File: config.mk
export PLATFORM = ihp-sg13g2
export DESIGN_NAME = vote_sgpr
export DESIGN_NICKNAME = d
export VERILOG_FILES = /design/src/rtl/vote_sgpr.sv
export SDC_FILE = /design/constraint.sdc
export NUM_CORES = 2
export LEC_CHECK = 0
export ABC_AREA = 1
export BUFFER_PORTS_ARGS = -buffer_cell sg13g2_buf_2
export CORE_MARGIN = 17
export CORE_UTILIZATION = 45
export DETAILED_ROUTE_END_ITERATION = 12
export GPL_TIMING_DRIVEN = 0
export PLACE_DENSITY = 0.58
export SLEW_MARGIN = 5
export SYNTH_ARGS = -nofsm -noshare
export SYNTH_HDL_FRONTEND = slang
export SYNTH_SLANG_ARGS = --single-unit
File: constraint.sdc
create_clock -name clk -period 2.9 [get_ports clk]
set_input_delay 0 -clock clk [delete_from_list [all_inputs] [get_ports clk]]
set_output_delay 0 -clock clk [all_outputs]
set_load 0.03 [all_outputs]
File: src/rtl/vote_sgpr.sv
// vote_sgpr: lockstep write-back voter with an integrated shadow register file.
//
// Each redundant core's write-back is queued in its own skew FIFO. When every
// FIFO holds an entry, the heads are compared (2 channels) or majority-voted
// (3 channels). The agreed value is then written into the shadow register file.
// A disagreement that cannot be resolved, a partial set of writes held for too
// long, or a FIFO overflow puts the block into a latched FAULT state.
//
// Ports:
//   clk, rst_n       clock (rising edge) and asynchronous active-low reset
//   we_i             per-channel write-back valid
//   waddr_i/wdata_i  per-channel write address/data; channel k at [k*W +: W]
//   raddr_a_i/_b_i   read port addresses
//   rdata_a_o/_b_o   combinational read data (register 0 always reads 0)
//   err_clr_i        leave FAULT; outside FAULT clears fault_ch_o only
//   commit_o         a voted write commits on the coming edge
//   fault_o          block is in FAULT (recovery request)
//   fault_cause_o    00 none, 01 vote fail, 10 timeout, 11 overflow
//   fault_ch_o       sticky mask of outvoted channels (3-channel only)
//   mismatch_cnt_o   saturating count of disagreements
//   parity_err_o     read-port parity error
//
// Optional feature: define VOTE_SGPR_PARITY_EN to store an even-parity bit per
// register entry and check it on both read ports. Without it parity_err_o is 0.
//
// state    | meaning
// ---------+--------------------------------------------------------------
// ST_IDLE  | all FIFOs empty
// ST_WAIT  | some, not all, FIFOs hold entries; skew timer running
// ST_VOTE  | all FIFOs hold entries; heads voted and popped each cycle
// ST_FAULT | latched fault; no push, pop or commit until err_clr_i

module vote_sgpr #(
   parameter int DATA_WIDTH = 32,
   parameter int ADDR_WIDTH = 5,
   parameter int NUM_CH     = 2,
   parameter int SKEW_DEPTH = 4,
   parameter int TIMEOUT    = 15
) (
   input  logic                           clk,
   input  logic                           rst_n,
   input  logic [NUM_CH-1:0]              we_i,
   input  logic [NUM_CH*ADDR_WIDTH-1:0]   waddr_i,
   input  logic [NUM_CH*DATA_WIDTH-1:0]   wdata_i,
   input  logic [ADDR_WIDTH-1:0]          raddr_a_i,
   output logic [DATA_WIDTH-1:0]          rdata_a_o,
   input  logic [ADDR_WIDTH-1:0]          raddr_b_i,
   output logic [DATA_WIDTH-1:0]          rdata_b_o,
   input  logic                           err_clr_i,
   output logic                           commit_o,
   output logic                           fault_o,
   output logic [1:0]                     fault_cause_o,
   output logic [NUM_CH-1:0]              fault_ch_o,
   output logic [7:0]                     mismatch_cnt_o,
   output logic                           parity_err_o
);

   localparam int PW   = $clog2(SKEW_DEPTH);
   localparam int CW   = PW + 1;
   localparam int EW   = ADDR_WIDTH + DATA_WIDTH;
   localparam int NREG = 1 << ADDR_WIDTH;
   localparam int TW   = $clog2(TIMEOUT + 1);

   typedef enum logic [1:0] {ST_IDLE, ST_WAIT, ST_VOTE, ST_FAULT} state_t;

   state_t                  state_q, state_d;
   logic [1:0]              cause_q, cause_d;
   logic [NUM_CH-1:0]       fault_ch_q, fault_ch_d;
   logic [7:0]              mm_cnt_q, mm_cnt_d;
   logic [TW-1:0]           tmr_q, tmr_d;
   logic [EW-1:0]           fifo_mem_q [NUM_CH][SKEW_DEPTH];
   logic [EW-1:0]           fifo_mem_d [NUM_CH][SKEW_DEPTH];
   logic [CW-1:0]           wr_ptr_q [NUM_CH];
   logic [CW-1:0]           wr_ptr_d [NUM_CH];
   logic [CW-1:0]           rd_ptr_q [NUM_CH];
   logic [CW-1:0]           rd_ptr_d [NUM_CH];
   logic [DATA_WIDTH-1:0]   regs_q [NREG];
   logic [DATA_WIDTH-1:0]   regs_d [NREG];

   logic [NUM_CH-1:0]       not_empty, full, push, ne_next;
   logic [EW-1:0]           head [NUM_CH];
   logic                    in_fault, vote_valid, vote_ok, vote_mm, vote_fail_v;
   logic                    pop, ovf, tmo;
   logic [EW-1:0]           win_entry;
   logic [NUM_CH-1:0]       minority;
   logic [ADDR_WIDTH-1:0]   win_addr;
   logic [DATA_WIDTH-1:0]   win_data;

   always_comb begin
      for (int k = 0; k < NUM_CH; k++) begin
         not_empty[k] = wr_ptr_q[k] != rd_ptr_q[k];
         full[k]      = (wr_ptr_q[k][PW-1:0] == rd_ptr_q[k][PW-1:0]) &&
                        (wr_ptr_q[k][PW] != rd_ptr_q[k][PW]);
         head[k]      = fifo_mem_q[k][rd_ptr_q[k][PW-1:0]];
      end
   end

   if (NUM_CH == 3) begin : g_vote3
      logic eq01, eq02, eq12;
      always_comb begin
         eq01      = head[0] == head[1];
         eq02      = head[0] == head[2];
         eq12      = head[1] == head[2];
         vote_ok   = 1'b1;
         vote_mm   = 1'b0;
         win_entry = head[0];
         minority  = '0;
         if (eq01 && eq12) begin
            vote_mm = 1'b0;
         end else if (eq01) begin
            vote_mm     = 1'b1;
            minority[2] = 1'b1;
         end else if (eq02) begin
            vote_mm     = 1'b1;
            minority[1] = 1'b1;
         end else if (eq12) begin
            vote_mm     = 1'b1;
            minority[0] = 1'b1;
            win_entry   = head[1];
         end else begin
            vote_ok = 1'b0;
            vote_mm = 1'b1;
         end
      end
   end else begin : g_vote2
      always_comb begin
         vote_ok   = head[0] == head[1];
         vote_mm   = !vote_ok;
         win_entry = head[0];
         minority  = '0;
      end
   end

   assign in_fault    = state_q == ST_FAULT;
   assign vote_valid  = (&not_empty) && !in_fault;
   assign vote_fail_v = vote_valid && !vote_ok;
   // A failed vote leaves the heads in place, so a push into a full FIFO in
   // the same cycle is still an overflow (and wins the cause priority).
   assign pop         = vote_valid && vote_ok;
   assign push        = we_i & {NUM_CH{!in_fault}};
   assign ovf         = (|(push & full)) && !pop;
   assign win_addr    = win_entry[EW-1 -: ADDR_WIDTH];
   assign win_data    = win_entry[DATA_WIDTH-1:0];

   always_comb begin
      fifo_mem_d = fifo_mem_q;
      wr_ptr_d   = wr_ptr_q;
      rd_ptr_d   = rd_ptr_q;
      ne_next    = '0;
      for (int k = 0; k < NUM_CH; k++) begin
         if (push[k] && (!full[k] || pop)) begin
            fifo_mem_d[k][wr_ptr_q[k][PW-1:0]] =
               {waddr_i[k*ADDR_WIDTH +: ADDR_WIDTH], wdata_i[k*DATA_WIDTH +: DATA_WIDTH]};
            wr_ptr_d[k] = wr_ptr_q[k] + CW'(1);
         end
         if (pop) begin
            rd_ptr_d[k] = rd_ptr_q[k] + CW'(1);
         end
         ne_next[k] = wr_ptr_d[k] != rd_ptr_d[k];
      end

      // A push that completes the set on the last allowed cycle is not a timeout.
      tmo = (state_q == ST_WAIT) && (tmr_q == TW'(1)) && !(&ne_next);

      state_d    = state_q;
      cause_d    = cause_q;
      fault_ch_d = fault_ch_q;
      mm_cnt_d   = mm_cnt_q;
      tmr_d      = TW'(TIMEOUT);
      regs_d     = regs_q;

      if (in_fault) begin
         if (err_clr_i) begin
            state_d    = ST_IDLE;
            cause_d    = 2'b00;
            fault_ch_d = '0;
            for (int k = 0; k < NUM_CH; k++) begin
               wr_ptr_d[k] = '0;
               rd_ptr_d[k] = '0;
            end
         end
      end else begin
         if (err_clr_i) begin
            fault_ch_d = '0;
         end
         if (vote_valid) begin
            if (vote_mm && (mm_cnt_q != 8'hFF)) begin
               mm_cnt_d = mm_cnt_q + 8'd1;
            end
            fault_ch_d = fault_ch_d | minority;
         end
         if (pop && (win_addr != '0)) begin
            regs_d[win_addr] = win_data;
         end

         if (ovf) begin
            state_d = ST_FAULT;
            cause_d = 2'b11;
         end else if (vote_fail_v) begin
            state_d = ST_FAULT;
            cause_d = 2'b01;
         end else if (tmo) begin
            state_d = ST_FAULT;
            cause_d = 2'b10;
         end else if (&ne_next) begin
            state_d = ST_VOTE;
         end else if (|ne_next) begin
            state_d = ST_WAIT;
         end else begin
            state_d = ST_IDLE;
         end

         if ((state_q == ST_WAIT) && (state_d == ST_WAIT)) begin
            tmr_d = tmr_q - TW'(1);
         end
      end
   end

   always_ff @(posedge clk or negedge rst_n) begin
      if (!rst_n) begin
         state_q    <= ST_IDLE;
         cause_q    <= 2'b00;
         fault_ch_q <= '0;
         mm_cnt_q   <= 8'd0;
         tmr_q      <= TW'(TIMEOUT);
         for (int k = 0; k < NUM_CH; k++) begin
            wr_ptr_q[k] <= '0;
            rd_ptr_q[k] <= '0;
            for (int j = 0; j < SKEW_DEPTH; j++) begin
               fifo_mem_q[k][j] <= '0;
            end
         end
         for (int i = 0; i < NREG; i++) begin
            regs_q[i] <= '0;
         end
      end else begin
         state_q    <= state_d;
         cause_q    <= cause_d;
         fault_ch_q <= fault_ch_d;
         mm_cnt_q   <= mm_cnt_d;
         tmr_q      <= tmr_d;
         wr_ptr_q   <= wr_ptr_d;
         rd_ptr_q   <= rd_ptr_d;
         fifo_mem_q <= fifo_mem_d;
         regs_q     <= regs_d;
      end
   end

   assign commit_o       = pop;
   assign fault_o        = in_fault;
   assign fault_cause_o  = cause_q;
   assign fault_ch_o     = fault_ch_q;
   assign mismatch_cnt_o = mm_cnt_q;
   assign rdata_a_o      = (raddr_a_i == '0) ? '0 : regs_q[raddr_a_i];
   assign rdata_b_o      = (raddr_b_i == '0) ? '0 : regs_q[raddr_b_i];

`ifdef VOTE_SGPR_PARITY_EN
   logic par_q [NREG];
   logic par_d [NREG];

   always_comb begin
      par_d = par_q;
      if (pop && (win_addr != '0)) begin
         par_d[win_addr] = ^win_data;
      end
   end

   always_ff @(posedge clk or negedge rst_n) begin
      if (!rst_n) begin
         for (int i = 0; i < NREG; i++) begin
            par_q[i] <= 1'b0;
         end
      end else begin
         par_q <= par_d;
      end
   end

   assign parity_err_o = ((raddr_a_i != '0) && ((^regs_q[raddr_a_i]) != par_q[raddr_a_i])) ||
                         ((raddr_b_i != '0) && ((^regs_q[raddr_b_i]) != par_q[raddr_b_i]));
`else
   assign parity_err_o = 1'b0;
`endif

endmodule

==> metrics <==
leakage=8410 nW; Worst path slowest cell=buf_1; Metal4 routed WL=155000 um; Comb pwr share=23.0%; Flop pwr share=47.9%; Die W=572 um; dpl cells=10300; status=finished, violations left; Cells after Synth=9091; worst-path cell chain=buf_1 > inv_1 > buf_1 > buf_1 > buf_2 > buf_1 > buf_1 > nand2b_1 > a22oi_1 > a21oi_1 > nor4_1 > nor2_1 > buf_2; total grt overflow=0; Clock Pin Slew Worst Setup and Hold Paths=0.03 ns; WL final=715000 um; failing checks=design-rule violations, max-fanout violations, negative setup slack; sequential area share after synthesis=49.6%; nets=11000; delay of the slowest critical-path stage=0.49 ns; Tap Cells=0; Setup violations, final=1168; FF/Latch Area=0.0645 mm2; Primary FF master, synth=dfrbpq_1; CP Capture Type=output port; CP required=2.90 ns; clk sink count=1316; cell mode on critical path=buf_1; worst r2r path cells=32; setup TNS=-84.43 ns; syn avg cell area=14.3 um2; CP arrival=3.49 ns; leading area contributor after synthesis=dfrbpq_1; relative slew slack=66.5%; Final Hold Fails=0; CTS max path bufs=4; area delta synth->final=35.2%; P_sw=15.9 mW; FF+latch count, synth=1316; sw frac=27.1%; Worst Hold Launch=wdata_i[6]; DR DRC count=121; footprint of the multi-input gates=0.0562 mm2; largest net degree at the start of global routing=17; Hold Path Class=input port to flip-flop; I/O Pins=168; Metal2 WL=230000 um; fin area=0.176 mm2; Max Clk Rate=287 MHz; Synth warnings=1; Final ANT Viol Nets=0; Pwr per Cell Area=333 mW/mm2; TritonCTS buffer count=214; Overall Global Routing Usage=26.2%; fin cells=10900; Starting DRT DRC Count=18600; worst vdd ir=8.94 mV; Core Box Area=0.286 mm2; Die H=572 um; Post-Syn Area=0.130 mm2; Layout Skew=0.0657 ns; first-pass detailed-route iteration total=13; synth top area cells=dfrbpq_1 50%, o21ai_1 14%, nand2_1 10%; Tcrit/Tclk final=120%; RR Endpoint=tmr_q[2]; RSZ-0062 raised after global routing=true; Clock Power Share=29.1%; crit path time final=3.49 ns; CP Class=input port to output port; WL per Instance=65.5 um; first-pass GRT wire length=878000 um; Metal3 wire length=256000 um; Yosys top cell area share=49.6%; Core Rows=141; Detailed Place HPWL=561000 um; ratio of cells with drive above 1 in the final layout=17.5%; Placer Congestion=0.769; crit path launch type=input port; root buf cell=buf_16; final slew viol count=0; H-tree level count=5; PnR worst setup slack=-0.586 ns; input/output buffers=156; Max-cap violations=0; antenna violations before repair=10; vias per cell=8.54; critical path peak fanout=8; Internal=42.7 mW; reg2reg setup slack=-0.21 ns; Min-Delay Endpoint=fifo_mem_q[265]; Starting Density=45.4%; Die ar.=0.327 mm2; DP Area=0.139 mm2; synth unique cells=38; filler cell count=14300; vias in the first global route=79300; Hold Crit Depth=4; FF-to-FF Start=rd_ptr_q[0]; routed vias=93100; CTS tree=built; Worst-Skew Late Latency=0.53 ns; actual slew at the worst max-slew pin=0.839 ns; max-fanout violation count=3; WHS=0.0928 ns
==> layout by cell type, fill, tap and decap left out, types with 7 or more instances in the layout <==
cell	synthesis	routed
a21o_1	23	23
a21oi_1	877	863
a21oi_2	2	16
a221oi_1	99	99
a22oi_1	190	190
antennanp	0	7
buf_1	593	1259
buf_16	9	688
buf_2	215	336
buf_4	18	76
buf_8	28	227
dfrbpq_1	1316	1314
dlygate4sd3_1	0	88
inv_1	667	665
mux2_1	17	17
nand2_1	1823	1421
nand2_2	39	441
nand2b_1	139	137
nand3_1	215	215
nand4_1	10	10
nor2_1	381	351
nor2_2	21	51
nor2b_1	104	98
nor2b_2	10	16
nor3_1	102	79
nor3_2	7	30
nor4_1	41	31
nor4_2	0	10
o21ai_1	2072	2072
xnor2_1	34	34
xor2_1	11	11
==> layer usage <==
metal / share of wire [%] / track usage (%) / vias to the layer above
Metal2: 32 / 46.4 / 42000
Metal1: - / - / 35200
Metal4: 22 / 16.0 / 5335
Metal5: 10 / 6.07 / -
Metal3: 36 / 38.1 / 10600
==> sequential cells by signal (all words and copies together) (netlist names) <==
name / flops
fault_cause_o: 2
fifo_mem_q: 296
mismatch_cnt_o: 8
rd_ptr_q: 6
regs_q: 992
state_q: 2
tmr_q: 4
wr_ptr_q: 6
==> cells by family (layout without fill, tap and decap cells) <==
family                 after synthesis  count (layout)  share of synthesized area (%)
AND/OR/NAND/NOR                   2909            2909                           17.5
multiplexers                        17              17                          0.237
other                                1              10                        0.00558
AO/OA/AOI/OAI                     3263            3263                           23.5
flip-flops                        1316            1316                           49.6
buffers and inverters             1540            3352                           8.73
XOR/XNOR                            45              45                          0.502
==> synth_stat cells, types with 7 or more instances <==
library cell and count:
o21ai_1 2072, nand2_1 1823, dfrbpq_1 1316, a21oi_1 877
inv_1 667, buf_1 593, nor2_1 381, buf_2 215
nand3_1 215, a22oi_1 190, nand2b_1 139, nor2b_1 104
nor3_1 102, a221oi_1 99, nor4_1 41, nand2_2 39
xnor2_1 34, buf_8 28, a21o_1 23, nor2_2 21
buf_4 18, mux2_1 17, xor2_1 11, nand4_1 10
nor2b_2 10, buf_16 9, nor3_2 7
==> cell type report <==
type / instances / area share [%]
tie: 3 / 0.0124
buffer: 848 / 8.88
antenna: 7 / 0.0217
clock inverter: 1 / 0.00619
sequential: 1316 / 36.7
clock buffer: 219 / 5.65
multi-input combinational: 6234 / 32.0
timing repair buffer: 1607 / 14.6
inverter: 677 / 2.16
==> through the flow <==
stage / util (%) / setup slack [ns] / power [mW]
CTS: 55.5 / -0.0849 / 56.2
floorplan: - / 0.662 / 33.0
global placement: 45.9 / -14.27 / 39.0
global route: 61.4 / -0.408 / 59.2
finish: 61.4 / -0.586 / 58.6
detailed placement: 48.5 / -2.07 / 38.8
==> worst max-delay path by stage <==
stage / startpoint / to / slack [ns] / cells past startpoint
global placement: rst_n / regs_q[914] / -14.27 / 1
floorplan: rd_ptr_q[4] / tmr_q[0] / 0.66 / 26
finish: raddr_b_i[2] / rdata_b_o[23] / -0.59 / 13
detailed placement: rd_ptr_q[3] / regs_q[916] / -2.07 / 25
global route: rd_ptr_q[0] / tmr_q[2] / -0.41 / 32
CTS: raddr_b_i[0] / rdata_b_o[2] / -0.08 / 12
==> critical path, delay by kind of cell <==
kind            cells  cell delay, ns
simple gates        3            0.81
buf+inv             8            2.23
compound gates      2            0.33
==> repair_timing <==
item                                     CTS  global route
resized for setup                       1334          1348
hold buffers                              87             1
endpoints found under the hold margin    308             1
setup buffers                            106           249
endpoints found under the setup margin  1381          1325
pin swaps                                 50            69
==> power by group through the flow <==
stage          Clock [mW]  Sequential [mW]  Combinational [mW]
6_report             17.0             28.0                13.5
2_1_floorplan           0             28.0                4.94
5_1_grt              17.5             28.2                13.6
3_3_place_gp            0             29.5                9.53
3_5_place_dp            0             28.1                10.7
4_1_cts              16.8             28.0                11.5
No activity file was read; power rests on OpenSTA's default activity.
